**src/rtl/piso_tx_sched.sv**
```systemverilog
`default_nettype none
// ============================================================================
// Module   : piso_tx_sched
// Purpose  : Round-robin transmit scheduler that time-shares one LSB-first
//            parallel-in/serial-out shift register between NREQ requesters.
//            Each frame is one LOAD cycle, WIDTH-1 SHIFT cycles and
//            GAP idle cycles. Framing strobes are delayed by one cycle so
//            that they line up with the registered serial output of the piso.
// Ports    : clk        - clock, rising edge
//            reset      - asynchronous reset, active low
//            req        - per-requester level request
//            data       - requester i word at [i*WIDTH +: WIDTH]
//            ack        - one-hot grant pulse during the LOAD cycle
//            busy       - scheduler is not idle
//            piso_in    - parallel word to the piso
//            piso_sh    - piso control (0 = load, 1 = shift)
//            bit_valid  - piso output carries a frame bit
//            bit_first  - frame bit 0 on the piso output
//            bit_last   - frame bit WIDTH-1 on the piso output
//            bit_src    - owner of the bit currently on the piso output
// Revision : 1.0 - initial release
// ============================================================================
module piso_tx_sched #(
    parameter int WIDTH = 4,
    parameter int NREQ  = 2,
    parameter int GAP   = 1
) (
    input  logic                    clk,
    input  logic                    reset,
    input  logic [NREQ-1:0]         req,
    input  logic [NREQ*WIDTH-1:0]   data,
    output logic [NREQ-1:0]         ack,
    output logic                    busy,
    output logic [WIDTH-1:0]        piso_in,
    output logic                    piso_sh,
    output logic                    bit_valid,
    output logic                    bit_first,
    output logic                    bit_last,
    output logic [1:0]              bit_src
);

    localparam int CNT_W = 4;

    typedef enum logic [1:0] {
        S_IDLE  = 2'd0,
        S_LOAD  = 2'd1,
        S_SHIFT = 2'd2,
        S_GAP   = 2'd3
    } state_t;

    state_t             r_state;
    state_t             w_state_nxt;
    logic [CNT_W-1:0]   r_cnt;
    logic [CNT_W-1:0]   w_cnt_nxt;
    logic [1:0]         r_grant;
    logic [1:0]         r_last_grant;
    logic [1:0]         w_pick;
    logic               w_any;
    logic               w_decide;
    logic               w_cnt_zero;
    logic [3:0]         w_req4;
    logic [2:0]         w_idx;
    logic [3:0]         w_ack4;
    logic [WIDTH-1:0]   w_words [4];

    // Requests and words are widened to four slots so that a 2-bit grant
    // index selects them without width mismatch for any NREQ.
    assign w_req4 = 4'(req);

    for (genvar gi = 0; gi < 4; gi++) begin : g_word
        if (gi < NREQ) begin : g_used
            assign w_words[gi] = data[gi*WIDTH +: WIDTH];
        end else begin : g_unused
            assign w_words[gi] = '0;
        end
    end

    // Round-robin search starting just after the previous winner.
    always_comb begin
        w_any  = 1'b0;
        w_pick = r_last_grant;
        w_idx  = '0;
        for (int k = 1; k <= NREQ; k++) begin
            w_idx = 3'(r_last_grant) + 3'(k);
            if (w_idx >= 3'(NREQ)) begin
                w_idx = w_idx - 3'(NREQ);
            end
            if (!w_any && w_req4[w_idx[1:0]]) begin
                w_any  = 1'b1;
                w_pick = w_idx[1:0];
            end
        end
    end

    assign w_cnt_zero = (r_cnt == '0);

    // Next-state logic; r_cnt counts down the remaining SHIFT or GAP cycles.
    always_comb begin
        w_state_nxt = r_state;
        w_cnt_nxt   = r_cnt;
        w_decide    = 1'b0;
        case (r_state)
            S_IDLE: begin
                w_decide = 1'b1;
            end
            S_LOAD: begin
                w_state_nxt = S_SHIFT;
                w_cnt_nxt   = CNT_W'(WIDTH - 2);
            end
            S_SHIFT: begin
                if (w_cnt_zero) begin
                    if (GAP > 0) begin
                        w_state_nxt = S_GAP;
                        w_cnt_nxt   = CNT_W'(GAP - 1);
                    end else begin
                        w_decide = 1'b1;
                    end
                end else begin
                    w_cnt_nxt = r_cnt - 1'b1;
                end
            end
            S_GAP: begin
                if (w_cnt_zero) begin
                    w_decide = 1'b1;
                end else begin
                    w_cnt_nxt = r_cnt - 1'b1;
                end
            end
            default: begin
                w_state_nxt = S_IDLE;
            end
        endcase
        if (w_decide) begin
            w_state_nxt = w_any ? S_LOAD : S_IDLE;
        end
    end

    // Moore outputs: combinational from state so an asynchronous reset
    // clears them in the same cycle.
    assign w_ack4 = 4'b0001 << r_grant;

    always_comb begin
        ack     = '0;
        piso_in = '0;
        piso_sh = 1'b0;
        busy    = (r_state != S_IDLE);
        case (r_state)
            S_LOAD: begin
                ack     = w_ack4[NREQ-1:0];
                piso_in = w_words[r_grant];
            end
            S_SHIFT: begin
                piso_sh = 1'b1;
            end
            default: begin
                piso_sh = 1'b0;
            end
        endcase
    end

    always_ff @(posedge clk or negedge reset) begin
        if (!reset) begin
            r_state      <= S_IDLE;
            r_cnt        <= '0;
            r_grant      <= '0;
            r_last_grant <= 2'(NREQ - 1);
            bit_valid    <= 1'b0;
            bit_first    <= 1'b0;
            bit_last     <= 1'b0;
            bit_src      <= '0;
        end else begin
            r_state <= w_state_nxt;
            r_cnt   <= w_cnt_nxt;
            if (w_decide && w_any) begin
                r_grant      <= w_pick;
                r_last_grant <= w_pick;
            end
            // One cycle behind the state, like the piso's registered output.
            bit_valid <= (r_state == S_LOAD) || (r_state == S_SHIFT);
            bit_first <= (r_state == S_LOAD);
            bit_last  <= (r_state == S_SHIFT) && w_cnt_zero;
            bit_src   <= r_grant;
        end
    end

endmodule
`default_nettype wire

```
**config.mk**
```make
export PLATFORM = asap7
export DESIGN_NAME = piso_tx_sched
export DESIGN_NICKNAME = d
export VERILOG_FILES = /design/src/rtl/piso_tx_sched.sv
export SDC_FILE = /design/constraint.sdc
export NUM_CORES = 1
export LEC_CHECK = 0
export BUFFER_PORTS_ARGS = -buffer_cell BUFx2_ASAP7_75t_R
export CAP_MARGIN = 40
export CORE_AREA = 1.5 1.5 6.1 6.3
export CORNER = BC
export CTS_CLUSTER_SIZE = 12
export DETAILED_ROUTE_END_ITERATION = 16
export DIE_AREA = 0 0 7.6 7.8
export PLACE_DENSITY_LB_ADDON = 0.15
export SLEW_MARGIN = 20
export SYNTH_ARGS = -nofsm -noshare
export SYNTH_HDL_FRONTEND = slang
export SYNTH_SLANG_ARGS = --single-unit
```
**constraint.sdc**
```tcl
# times in ps, capacitances in fF
create_clock -name clk -period 356 [get_ports clk]
set_input_delay 53.4 -clock clk [delete_from_list [all_inputs] [get_ports clk]]
set_output_delay 53.4 -clock clk [all_outputs]
set_load 1 [all_outputs]
```
==> After elaboration in Yosys (flattened, before gate mapping) <==
Cells that the tools add are included.
{ "op_classes": {"n_reduce_logical": 12, "mux": 25, "magnitude_cmp": 5, "n_eq_ne": 5, "shifts": 1, "bitwise_logic": 1, "add_sub_neg": 5} }
{ "ops": {"columns": ["cell", "count"], "rows": [
  ["4-bit two-way mux", 5],
  ["2-bit two-way mux", 7],
  ["4-bit one-hot mux with 3 select lines", 1],
  ["4-bit binary-select mux with 2-bit select", 1],
  ["1-bit two-way mux", 7],
  ["3-bit by 2-bit >= comparator with 1-bit output (second input constant)", 2],
  ["2-bit by 3-bit less-than comparator with 1-bit output (second input constant)", 2],
  ["3-bit nonzero test", 2],
  ["1-bit binary-select mux with 2-bit select", 2],
  ["2-bit == test (second input constant)", 2],
  ["4-bit logical NOT", 1],
  ["2-bit one-hot mux with 2 select lines", 1],
  ["2-bit AND reduction", 2],
  ["2-bit subtractor (second input constant)", 2],
  ["4-bit by 1-bit subtractor with 4-bit output (second input constant)", 1],
  ["2-bit by 1-bit adder with 3-bit output (second input constant)", 1],
  ["2-bit by 2-bit adder with 3-bit output (second input constant)", 1],
  ["3-bit >= comparator (second input constant)", 1],
  ["1-bit logical AND", 3],
  ["3-bit inequality test (second input constant)", 1],
  ["2-bit inverter with 3-bit output", 1],
  ["2-bit by 1-bit == test with 1-bit output (second input constant)", 1],
  ["2-bit logical NOT", 1],
  ["2-bit inequality test (second input constant)", 1],
  ["other kinds (5)", 5]
]} }
{ "totals": {"inputBits": 12, "reg_bits": 15, "elab_cells": 62, "output_inout_bits": 13} }

==> Depth between registers and ports, before layout <==
Gate-level depths: netlist (run 1).
{ "depth": {"ltp_word": 11, "mapped_depth": 5, "mapped_depth_nobuf": 3} }

==> Worst setup path after synthesis (run 1) <==
Ideal clock, no wire load.
{ "synth_path": {"path_type": "reg-to-output", "from": "reg r_state[0]", "to": "out piso_in[0]", "path_buffers": 1, "required_time_ps": 302.6, "slack_ps": 194.4, "arrival_ps": 108.2, "path_stages_with_launch": 5, "cell_sequence": "DFFASRHQNx1 BUFx4f INVx2 AND2x2 AND2x2"} }
{ "synth_between": {"elab_chain_cells": 2} }
{ "synth_lines": {"columns": ["element", "line", "source"], "rows": [
  ["start, declared", "51", "state_t r_state;"],
  ["start signal, assigned", "172", "r_state <= w_state_nxt;"],
  ["2-bit by 1-bit == test with 1-bit output", "147", "case (r_state)"],
  ["4-bit two-way mux", "147", null],
  ["end, declared", "34", "output logic [WIDTH-1:0] piso_in,"]
]} }
Every way passes these cells.

==> Final worst setup path (run 1) <==
{ "layout_path": {"from": "reg r_state[0]", "to": "out piso_in[1]"} }
Same word-level chain as after synthesis.

==> impl_results.md, run 1 <==
- Avg WL per Cell: 1.35 µm
- Leading post-synthesis cells by cell area: DFFASRHQNx1 (43%), AND2x2 (9.1%), AO21x1 (5.0%), INVx1 (4.6%), BUFx6f (4.1%)
- Clk slew on worst S/H paths: 18 ps
- Yosys top cell by area: DFFASRHQNx1
- Final core occ: 0.644
- Htree depth: 1
- Hold Fails Final Rpt: 0
- CTS Sinks: 12
- VDD IR-drop max: 5.69 mV
- Final worst slack: 131 ps
- Via/cell ratio: 5.42
- Sequential element share of the synthesized area: 0.430
- Most frequent cells after synthesis: DFFASRHQNx1 (12), AND2x2 (11), INVx1 (11)
- Initial Util: 0.508
- Worst EP required: 303 ps
- Synth top area share: 0.430
- Fmax: 4.44 GHz
- Total CTS buffers: 3
- Cts hold-fix bufs: 0
- Clk_skew: 2.26 ps
- Nets: 122
- I/O pin cnt: 25
- Post-route antenna net violation count: 0
- Most common cell on crit path: AND2x2
- Vert. Die Dim: 7.80 µm
- Post-synth cell types: 25
- Max Buffers Root-to-Sink: 2
- Unrepaired setup endpoints after global routing: no
- Clk Tree Root Cell: BUFx2
- Share of flip-flops with an asynchronous set or reset: 1.00
- Max cap viols: 0
- Die width: 7.60 µm
- ANT cells: 0
- Pins Over Slew Limit: 0
- Layout cell share with drive strength beyond 1: 0.440
- Setup CP Type: reg -> out
- YS warnings: 1
- CTS tree: built
- Data arrival, critical path: 172 ps
- Fin Setup TNS: 0 ps
- Largest net degree at the start of global routing: 13
- PostCTS Resize Cnt: 0
- Setup WS pre-CTS: 166 ps
- Area growth from synthesis to layout: 26.9%
- HP Class: in -> async
- Vias in the first global route: 765
- Relative slew slack: 0.789
- Cell Pwr Density: 21,300 mW/mm²
- DR vias: 775
- GRT Util Overall: 0.0407
- Die ar.: 59.3 µm²
- Final worst-path cycle share: 0.632
- CP max stage delay: 61 ps
- IO Port Bufs: 23
- First DRT Iteration DRCs: 46
- WP buf/inv: 2
- Post-CTS setup buffers: 0
- Main synth FF type: DFFASRHQNx1
- Crit-path slowest cell: DFFASRHQNx1
- FF+latch count, synth: 12
- Critical path peak fanout: 8
- Fillers: 106
- Hold Worst Slack: 22.8 ps
- Worst path cell trace: INVx2 -> AND2x2 -> AND2x2 -> BUFx2
- Row count: 17
- DP Area: 13.0 µm²
- Slew @ Worst Pin: 67.6 ps
- Family with the most delay on the worst path: flip-flops
- Startpoint Class: register
- Clock latency on the worst-skew pair: 31 ps
- First-pass DRT Iterations: 2
- DRC: 0
- Most common cell in the synthesized netlist: DFFASRHQNx1
- Mapped cell area: 10.6 µm²
- Core Region: 20.8 µm²
- Final worst path period need: 225 ps
- Final setup fails: 0
- Post-route cell area: 13.4 µm²
- Status: finished clean
- Crit end category: output pin
- First-pass GRT wire length: 312 µm
- Routed WL: 193 µm
- Leakage Power: 6.33 nW
- GRT Residual Overflow: 0
- Mapped Avg Cell Area: 0.137 µm²
- Gp weighted congestion: 0.489
- Gate Count Post-Synth: 77
- Post-DP HPWL: 156 µm
-- worst register-to-register path: cells and delay by family (launching register included) --
kind	cells	stage delay, ps
buffers and inverters	1	36
AO/OA/AOI/OAI	1	16
flip-flops	1	69
AND/OR/NAND/NOR	1	28
-- report_power, final --
group | switching (mW) | internal [mW]
sequential | 0.0299 | 0.0794
combinational | 0.0628 | 0.0725
clock | 0.0173 | 0.0239
-- routing by layer --
metal / global-route usage / wire length (µm) / vias up
M5: 0.0232 / 20 / 0
M7: 0 / 0 / -
M3: 0.0790 / 86 / 63
M6: 0 / 0 / 0
M2: 0.0793 / 66 / 393
M4: 0.0193 / 20 / 20
M1: - / - / 299
-- final cells by class --
| cell class | instances | area, µm² | share of cell area |
|---|---|---|---|
| Multi-Input combinational cell | 45 | 4.69 | 0.350 |
| Sequential cell | 12 | 4.55 | 0.339 |
| Tap cell | 34 | 0.991 | 0.0739 |
| Tie cell | 13 | 0.569 | 0.0424 |
| Timing Repair Buffer | 23 | 1.68 | 0.125 |
| Clock buffer | 4 | 0.394 | 0.0293 |
| Inverter | 12 | 0.539 | 0.0402 |
-- registers in the layout (all words and copies together) (netlist names) --
name          cells
r_state           2
bit_valid         1
bit_src           1
bit_first         1
r_cnt             4
r_last_grant      1
r_grant           1
bit_last          1
-- cells by family after synthesis --
family,after synthesis,synth area share
AO/OA/AOI/OAI,16,0.189
buffers and inverters,18,0.117
other,2,0.00828
AND/OR/NAND/NOR,29,0.255
flip-flops,12,0.430
-- metrics by stage --
| stage | total power [mW] | cells |
|---|---|---|
| after detailed placement | 0.246 | 139 |
| after global placement | 0.245 | 139 |
| after CTS | 0.287 | 143 |
| final | 0.286 | 143 |
| after global routing | 0.296 | 143 |
| after floorplan | 0.236 | 88 |
-- final timing paths --
| path | startpoint | endpoint | slack [ps] | cells after the start |
|---|---|---|---|---|
| max reg2reg | r_state[1]$_DFFE_PN0P_ | r_cnt[1]$_DFFE_PN0P_ | 194 | 3 |
| min | reset | r_cnt[0]$_DFFE_PN0P_ | 23 | 1 |
| min in group clk | req[0] | r_last_grant[0]$_DFFE_PN1P_ | 44 | 3 |
| max | r_state[0]$_DFFE_PN0P_ | piso_in[1] | 131 | 4 |
| min reg2reg | r_cnt[3]$_DFFE_PN0P_ | r_cnt[3]$_DFFE_PN0P_ | 47 | 1 |
| max in group asynchronous | reset | r_last_grant[0]$_DFFE_PN1P_ | 308 | 1 |
-- cells in the final DEF (no fill, tap or decap) --
cell	netlist	final
AO221x1	1	1
TIELOx1	1	1
BUFx8	0	1
OA211x2	1	1
AND4x1	2	2
OAI21x1	2	2
BUFx2	2	26
OR3x1	2	2
OA22x2	2	2
AND2x2	11	11
AO31x2	1	1
AO21x1	6	6
OR2x2	2	2
TIEHIx1	1	12
NAND2x1	4	4
NOR2x1	1	1
OA31x2	1	1
AND4x2	2	2
NOR3x1	1	1
INVx2	1	1
DFFASRHQNx1	12	12
AND3x1	4	4
AOI21x1	2	2
INVx1	11	11
No activity file was read; power rests on OpenSTA's default activity.
==> inputs of run 2 (changes only) <==
--- a/config.mk
+++ b/config.mk
@@ -5,13 +5,14 @@
 export SDC_FILE = /design/constraint.sdc
 export NUM_CORES = 1
 export LEC_CHECK = 0
+export ABC_AREA = 1
 export BUFFER_PORTS_ARGS = -buffer_cell BUFx2_ASAP7_75t_R
 export CAP_MARGIN = 40
-export CORE_AREA = 1.5 1.5 6.1 6.3
+export CORE_AREA = 1.5 1.5 6.3 6.5
 export CORNER = BC
 export CTS_CLUSTER_SIZE = 12
 export DETAILED_ROUTE_END_ITERATION = 16
-export DIE_AREA = 0 0 7.6 7.8
+export DIE_AREA = 0 0 7.8 8
 export PLACE_DENSITY_LB_ADDON = 0.15
 export SLEW_MARGIN = 20
 export SYNTH_ARGS = -nofsm -noshare
==> constraint.sdc (replaced) <==
# times in ps, capacitances in fF
create_clock -name clk -period 180 [get_ports clk]
set_input_delay 27 -clock clk [delete_from_list [all_inputs] [get_ports clk]]
set_output_delay 27 -clock clk [all_outputs]
set_load 1 [all_outputs]
==> impl_results.md, run 2 <==
- VDD IR-drop max: 17.6 mV (+210%)
- Mapped cell area: 9.56 µm² (-9.5%)
- CTS tree: built
- Layout cell share with drive strength beyond 1: 0.450 (+0.00917)
- Sequential element share of the synthesized area: 0.476 (+0.0453)
- Yosys top cell by area: DFFASRHQNx1
- Relative slew slack: 0.823 (+0.0344)
- Post-route cell area: 13.8 µm² (+2.8%)
- Row count: 18 (+1)
- Slew @ Worst Pin: 56.6 ps (-11.0 ps)
- Post-Layout Cell Count: 145 (+1.4%)
- Routed WL: 170 µm (-12%)
- Final worst path period need: 173 ps
- Clk_skew: 1.75 ps (-0.512 ps)
- I/O pin cnt: 25 (unchanged)
- Fillers: 133 (+25%)
- Final worst slack: 6.86 ps (-124 ps)
- Total CTS buffers: 3 (unchanged)
- Most flops, register: r_cnt
- Post-route antenna net violation count: 0 (unchanged)
- Clock latency on the worst-skew pair: 30 ps (about the same)
- Die ar.: 62.4 µm² (+5.3%)
- Register area: 4.55 µm² (unchanged)
- Most frequent cells after synthesis: DFFASRHQNx1 (12), INVx1 (9), OAI21x1 (5)
- Setup CP Type: reg -> out
- Most common cell in the synthesized netlist: DFFASRHQNx1
- Gp weighted congestion: 0.482 (-1.4%)
- Data arrival, critical path: 146 ps (-26 ps)
- R2r endpoint: r_cnt[0]$_DFFE_PN0P_
- DR vias: 696 (-10%)
- RR Startpoint: r_state[1]$_DFFE_PN0P_
- Via/cell ratio: 4.80 (-11%)
- Total power draw: 0.647 mW (+130%)
- ANT cells: 0 (unchanged)
- Reg-to-reg slack, setup: 20 ps (-174 ps)
- DRC: 0 (unchanged)
- Final worst-path cycle share: 0.962
- Largest net degree at the start of global routing: 13 (unchanged)
- Setup WS pre-CTS: 21.4 ps (-144 ps)
- First-pass DRT Iterations: 2 (unchanged)
- Most common cell after layout, fill and taps aside: BUFx2
- Gate Count Post-Synth: 64 (-17%)
- Crit end category: output pin
- Share of flip-flops with an asynchronous set or reset: 1.00 (unchanged)
- Hold Fails Final Rpt: 0 (unchanged)
- FF+latch count, synth: 12 (unchanged)
- Clk Tree Root Cell: BUFx2
- Post-synth cell types: 24 (-4.0%)
- Cell Pwr Density: 46,900 mW/mm² (+120%)
- Area taken by multi-input logic gates: 4.11 µm² (-12%)
- Status: finished clean
- Leading post-synthesis cells by cell area: DFFASRHQNx1 (48%), OAI21x1 (6.1%), AO22x1 (5.5%), INVx1 (4.1%), NAND2x1 (3.7%)
- Die width: 7.80 µm (+2.6%)
- Core Region: 23.1 µm² (+11%)
- Largest regs: r_cnt: 4 flops, r_state: 2 flops
- DP Area: 13.1 µm² (+0.45%)
- Nets: 122 (unchanged)
- Commonest non-fill, non-tap cells in the layout: BUFx2 (27), DFFASRHQNx1 (12), TIEHIx1 (12), INVx1 (9), BUFx3 (7)
- Mapped Avg Cell Area: 0.149 µm² (+8.9%)
- GRT Util Overall: 0.0368 (-0.00387)
- IO Port Bufs: 23 (unchanged)
- Htree depth: 1 (unchanged)
- Worst Reg-to-Reg Cells: 6 (+3)
- CTS Sinks: 12 (unchanged)
- Vert. Die Dim: 8 µm (+2.6%)
- Avg WL per Cell: 1.17 µm (-13%)
- HP Class: in -> async
- Max reg flops: 4 (unchanged)
- YS warnings: 1 (unchanged)
- Max cap viols: 0 (unchanged)
- Total placed cells including tap cells: 138 (-0.72%)
- Area growth from synthesis to layout: 44.2%
- Leakage Power: 6.54 nW (+3.3%)
- Pins Over Slew Limit: 0 (unchanged)
- Final setup fails: 0 (unchanged)
- Fin Setup TNS: 0 ps (unchanged)
- Synth top area share: 0.476 (+0.0453)
- Main synth FF type: DFFASRHQNx1
- Worst EP required: 153 ps (-150 ps)
- Unrepaired setup endpoints after global routing: no
- Clk slew on worst S/H paths: 17 ps (about the same)
- First-pass GRT wire length: 296 µm (-5.1%)
- Fmax: 5.78 GHz
- Max Buffers Root-to-Sink: 2 (unchanged)
- GRT Residual Overflow: 0 (unchanged)
- Vias in the first global route: 697 (-8.9%)
- Startpoint Class: register
- Initial Util: 0.414 (-0.0936)
- Post-DP HPWL: 151 µm (-2.7%)
- First DRT Iteration DRCs: 14 (-70%)
- Critical path peak fanout: 5 (-3)
==> run 2: cell types whose count changed after synthesis, sizes merged, moves of 3 or more <==
cell   change
AND4       -4
AO22       +4
NOR2       +3
AND2      -10
OAI21      +3
BUF        -4
AO21       -3
==> run 2: worst max path at each step <==
stage	start	end	slack, ps	cells past startpoint
after floorplan	r_cnt[0]$_DFFE_PN0P_	r_grant[0]$_DFFE_PN0P_	23	5
after global placement	r_state[1]$_DFFE_PN0P_	r_cnt[0]$_DFFE_PN0P_	23	5
after detailed placement	r_state[1]$_DFFE_PN0P_	r_cnt[0]$_DFFE_PN0P_	21	5
after CTS	r_state[0]$_DFFE_PN0P_	piso_in[0]	5	4
after global routing	r_state[0]$_DFFE_PN0P_	piso_in[0]	1	4
final	r_grant[0]$_DFFE_PN0P_	piso_in[0]	7	4
==> run 2: metal layers <==
layer  vias to the layer above  global-route usage  routed length (µm)
M4                          19              0.0181                  16
M5                           0              0.0252                  13
M6                           0                   0                   0
M1                         278                   -                   -
M3                          37              0.0687                  83
M7                           -                   0                   0
M2                         362              0.0702                  56
==> run 2: final cells by class <==
| class | instances | share of cell area |
|---|---|---|
| multi-input combinational | 36 | 0.298 |
| tap | 36 | 0.0761 |
| sequential | 12 | 0.330 |
| timing repair buffer | 32 | 0.182 |
| clock buffer | 4 | 0.0285 |
| inverter | 12 | 0.0444 |
| tie | 13 | 0.0412 |
==> run 2: kinds of logic after synthesis <==
group | after synthesis | synth area share
flops | 12 | 0.476
compound gates | 17 | 0.204
buf+inv | 14 | 0.0869
simple gates | 16 | 0.174
other cells | 2 | 0.00915
xor+xnor | 3 | 0.0503
==> run 2: metrics by stage <==
step	util	hold WS, ps
6_report	0.597	8.49
5_1_grt	0.597	8.63
4_1_cts	0.597	8.52
3_5_place_dp	0.566	31.3
3_3_place_gp	0.566	31.6
2_1_floorplan	-	1.21
==> run 2: what timing repair did <==
| action | in CTS | in global routing |
|---|---|---|
| hold buffers | 1 | 0 |
| setup buffers | 2 | 0 |
| endpoints found under the setup margin | 4 | 2 |
| resized for setup | 0 | 1 |
| hold endpoints to repair | 11 | 0 |
==> run 2: worst max-delay path, cell delays in order, from the launching register on <==
cell	delay, ps
DFFASRHQNx1	47
INVx2	12
AND3x1	26
AO22x1	18
BUFx2	14
==> run 2: power breakdown <==
part	internal [mW]	total (mW)	leakage, nW	switching [mW]
Sequential	0.158	0.187	1.37	0.0290
Combinational	0.182	0.379	4.89	0.196
Clock	0.0472	0.0810	0.283	0.0338
==> inputs of run 3 (changes only) <==
--- a/config.mk
+++ b/config.mk
@@ -5,14 +5,14 @@
 export SDC_FILE = /design/constraint.sdc
 export NUM_CORES = 1
 export LEC_CHECK = 0
-export ABC_AREA = 1
+export ABC_AREA = 0
 export BUFFER_PORTS_ARGS = -buffer_cell BUFx2_ASAP7_75t_R
 export CAP_MARGIN = 40
-export CORE_AREA = 1.5 1.5 6.3 6.5
+export CORE_AREA = 1.5 1.5 6.4 6.6
 export CORNER = BC
 export CTS_CLUSTER_SIZE = 12
 export DETAILED_ROUTE_END_ITERATION = 16
-export DIE_AREA = 0 0 7.8 8
+export DIE_AREA = 0 0 7.9 8.1
 export PLACE_DENSITY_LB_ADDON = 0.15
 export SLEW_MARGIN = 20
 export SYNTH_ARGS = -nofsm -noshare
==> constraint.sdc (replaced) <==
# times in ps, capacitances in fF
create_clock -name clk -period 180 [get_ports clk]
set_input_delay 18 -clock clk [delete_from_list [all_inputs] [get_ports clk]]
set_output_delay 18 -clock clk [all_outputs]
set_load 1 [all_outputs]
==> impl_results.md, run 3 (synthesized netlist as in run 1, its figures left out) <==
- Status: finished clean
- CTS Sinks: 12 (unchanged)
- Row count: 18 (unchanged)
- Avg WL per Cell: 1.29 µm (+10%)
- Most common cell after layout, fill and taps aside: BUFx2
- Core Region: 23.6 µm² (+2.3%)
- Slew @ Worst Pin: 48.9 ps (-7.70 ps)
- Layout cell share with drive strength beyond 1: 0.474 (+0.0246)
- WP depth: 4 (unchanged)
- Unrepaired setup endpoints after global routing: no
- Area taken by multi-input logic gates: 4.69 µm² (+14%)
- GRT Residual Overflow: 0 (unchanged)
- Crit path from: r_state[0]$_DFFE_PN0P_
- I/O pin cnt: 25 (unchanged)
- Clk Tree Root Cell: BUFx2
- Worst EP required: 162 ps (+9 ps)
- Vias in the first global route: 727 (+4.3%)
- Post-route antenna net violation count: 0 (unchanged)
- Data arrival, critical path: 155 ps (+9 ps)
- Crit-path slowest cell: DFFASRHQNx1
- GRT Util Overall: 0.0380 (+0.00120)
- DR vias: 780 (+12%)
- Htree depth: 1 (unchanged)
- Most flops, register: r_cnt
- Hold Fails Final Rpt: 0 (unchanged)
- Clock latency on the worst-skew pair: 30 ps (about the same)
- First DRT Iteration DRCs: 56 (+42)
- Worst path cell trace: INVx2 -> AND2x2 -> AND2x2 -> BUFx2
- Vert. Die Dim: 8.10 µm (+1.2%)
- Setup CP Type: reg -> out
- Max reg flops: 4 (unchanged)
- Cell Pwr Density: 41,000 mW/mm² (-13%)
- Final worst path period need: 173 ps (+0.163 ps)
- Post-DP HPWL: 161 µm (+6.5%)
- Largest regs: r_cnt: 4 flops, r_state: 2 flops
- CTS tree: built
- Relative slew slack: 0.847 (+0.0241)
- First-pass GRT wire length: 312 µm (+5.4%)
- Area growth from synthesis to layout: 32.3%
- Clk_skew: 1.62 ps (-0.131 ps)
- Total CTS buffers: 3 (unchanged)
- Nets: 130 (+6.6%)
- Pins Over Slew Limit: 0 (unchanged)
- Max Buffers Root-to-Sink: 2 (unchanged)
- Fin Setup TNS: 0 ps (unchanged)
- Register area: 4.55 µm² (unchanged)
- RR Startpoint: r_cnt[3]$_DFFE_PN0P_
- IO Port Bufs: 23 (unchanged)
- ANT cells: 0 (unchanged)
- Total placed cells including tap cells: 146 (+5.8%)
- Family with the most delay on the worst path: flip-flops
- PostCTS Resize Cnt: 0 (unchanged)
- DP Area: 13.5 µm² (+3.3%)
- Routed WL: 196 µm (+15%)
- Final setup fails: 0 (unchanged)
- Die width: 7.90 µm (+1.3%)
- Via/cell ratio: 5.13 (+6.9%)
- Worst Reg-to-Reg Cells: 3 (-3)
- Leakage Power: 6.76 nW (+3.4%)
- VDD IR-drop max: 12.3 mV (-30%)
- First-pass DRT Iterations: 3 (+1)
- Startpoint Class: register
- Post-route cell area: 14.0 µm² (+1.4%)
- WP buf/inv: 2 (unchanged)
- Reg-to-reg slack, setup: 32 ps (+12 ps)
- Critical path peak fanout: 7 (+2)
- CP endpoint: piso_in[3]
- Crit end category: output pin
- R2r endpoint: r_grant[0]$_DFFE_PN0P_
- Die ar.: 64.0 µm² (+2.5%)
- Final worst-path cycle share: 0.963 (about the same)
- Commonest non-fill, non-tap cells in the layout: BUFx2 (27), DFFASRHQNx1 (12), TIEHIx1 (12), INVx1 (11), AND2x2 (11)
- Largest net degree at the start of global routing: 13 (unchanged)
- Fillers: 148 (+11%)
- Clk slew on worst S/H paths: 16 ps (about the same)
- Max cap viols: 0 (unchanged)
- Final worst slack: 6.69 ps (-0.163 ps)
- Post-Layout Cell Count: 152 (+4.8%)
- Fmax: 5.77 GHz (about the same)
- Setup WS pre-CTS: 33.8 ps (+12.4 ps)
- Initial Util: 0.448 (+0.0334)
- Most common cell on crit path: AND2x2
- CP max stage delay: 61 ps (+14 ps)
- DRC: 0 (unchanged)
- Gp weighted congestion: 0.500 (+3.7%)
- HP Class: in -> async
- Hold Worst Slack: 0.447 ps (-8.05 ps)
run 3: cell types whose count changed in the layout (fill, tap and decap cells not counted), moves of 3 or more:
cell / change
AND2x2: +10
AO22x1: -4
AND3x1: +3
AO21x1: +3
OAI21x1: -3
NOR2x1: -3
run 3: timing repair:
item / 4_1_cts / 5_1_grt
setup buffers: 0 / 2
endpoints found under the setup margin: 0 / 1
hold buffers: 1 / 0
endpoints found under the hold margin: 12 / 0
run 3: where the power goes:
group          total (mW)  internal, mW  switching (mW)  leakage, nW
Sequential          0.192         0.157          0.0346         1.37
Clock              0.0538        0.0226          0.0312        0.130
Combinational       0.328         0.173           0.155         5.26
run 3: worst min-delay path by stage:
stage / slack [ps] / startpoint / end
after floorplan: -8 / reset / r_last_grant[0]$_DFFE_PN1P_
after global placement: 23 / reset / r_cnt[2]$_DFFE_PN0P_
after detailed placement: 23 / reset / r_cnt[0]$_DFFE_PN0P_
after CTS: 0.3 / reset / r_cnt[0]$_DFFE_PN0P_
after global routing: 2 / reset / r_cnt[0]$_DFFE_PN0P_
final: 0.4 / reset / r_cnt[3]$_DFFE_PN0P_
run 3: cell type report:
type,instances,share of cell area
Multi-Input combinational cell,45,0.336
Clock buffer,3,0.0156
Tap cell,36,0.0751
Timing Repair Buffer,31,0.169
Inverter,12,0.0386
Sequential cell,12,0.325
Tie cell,13,0.0407
run 3: routing by layer:
metal	global-route usage	share of wire	routed length (µm)
M7	0	0	0
M6	0	0	0
M5	0.0288	0.11	22
M4	0.0180	0.11	22
M3	0.0682	0.44	86
M2	0.0741	0.33	64
run 3: per-stage QoR:
step,power [mW],utilization
floorplan,0.468,-
global placement,0.513,0.572
detailed placement,0.515,0.572
CTS,0.569,0.585
global route,0.596,0.592
finish,0.573,0.592
run 3: worst register-to-register path, delay by kind of cell, from the launching register on:
family	cells	stage delay, ps
flops	1	54
simple gates	1	43
compound gates	2	40
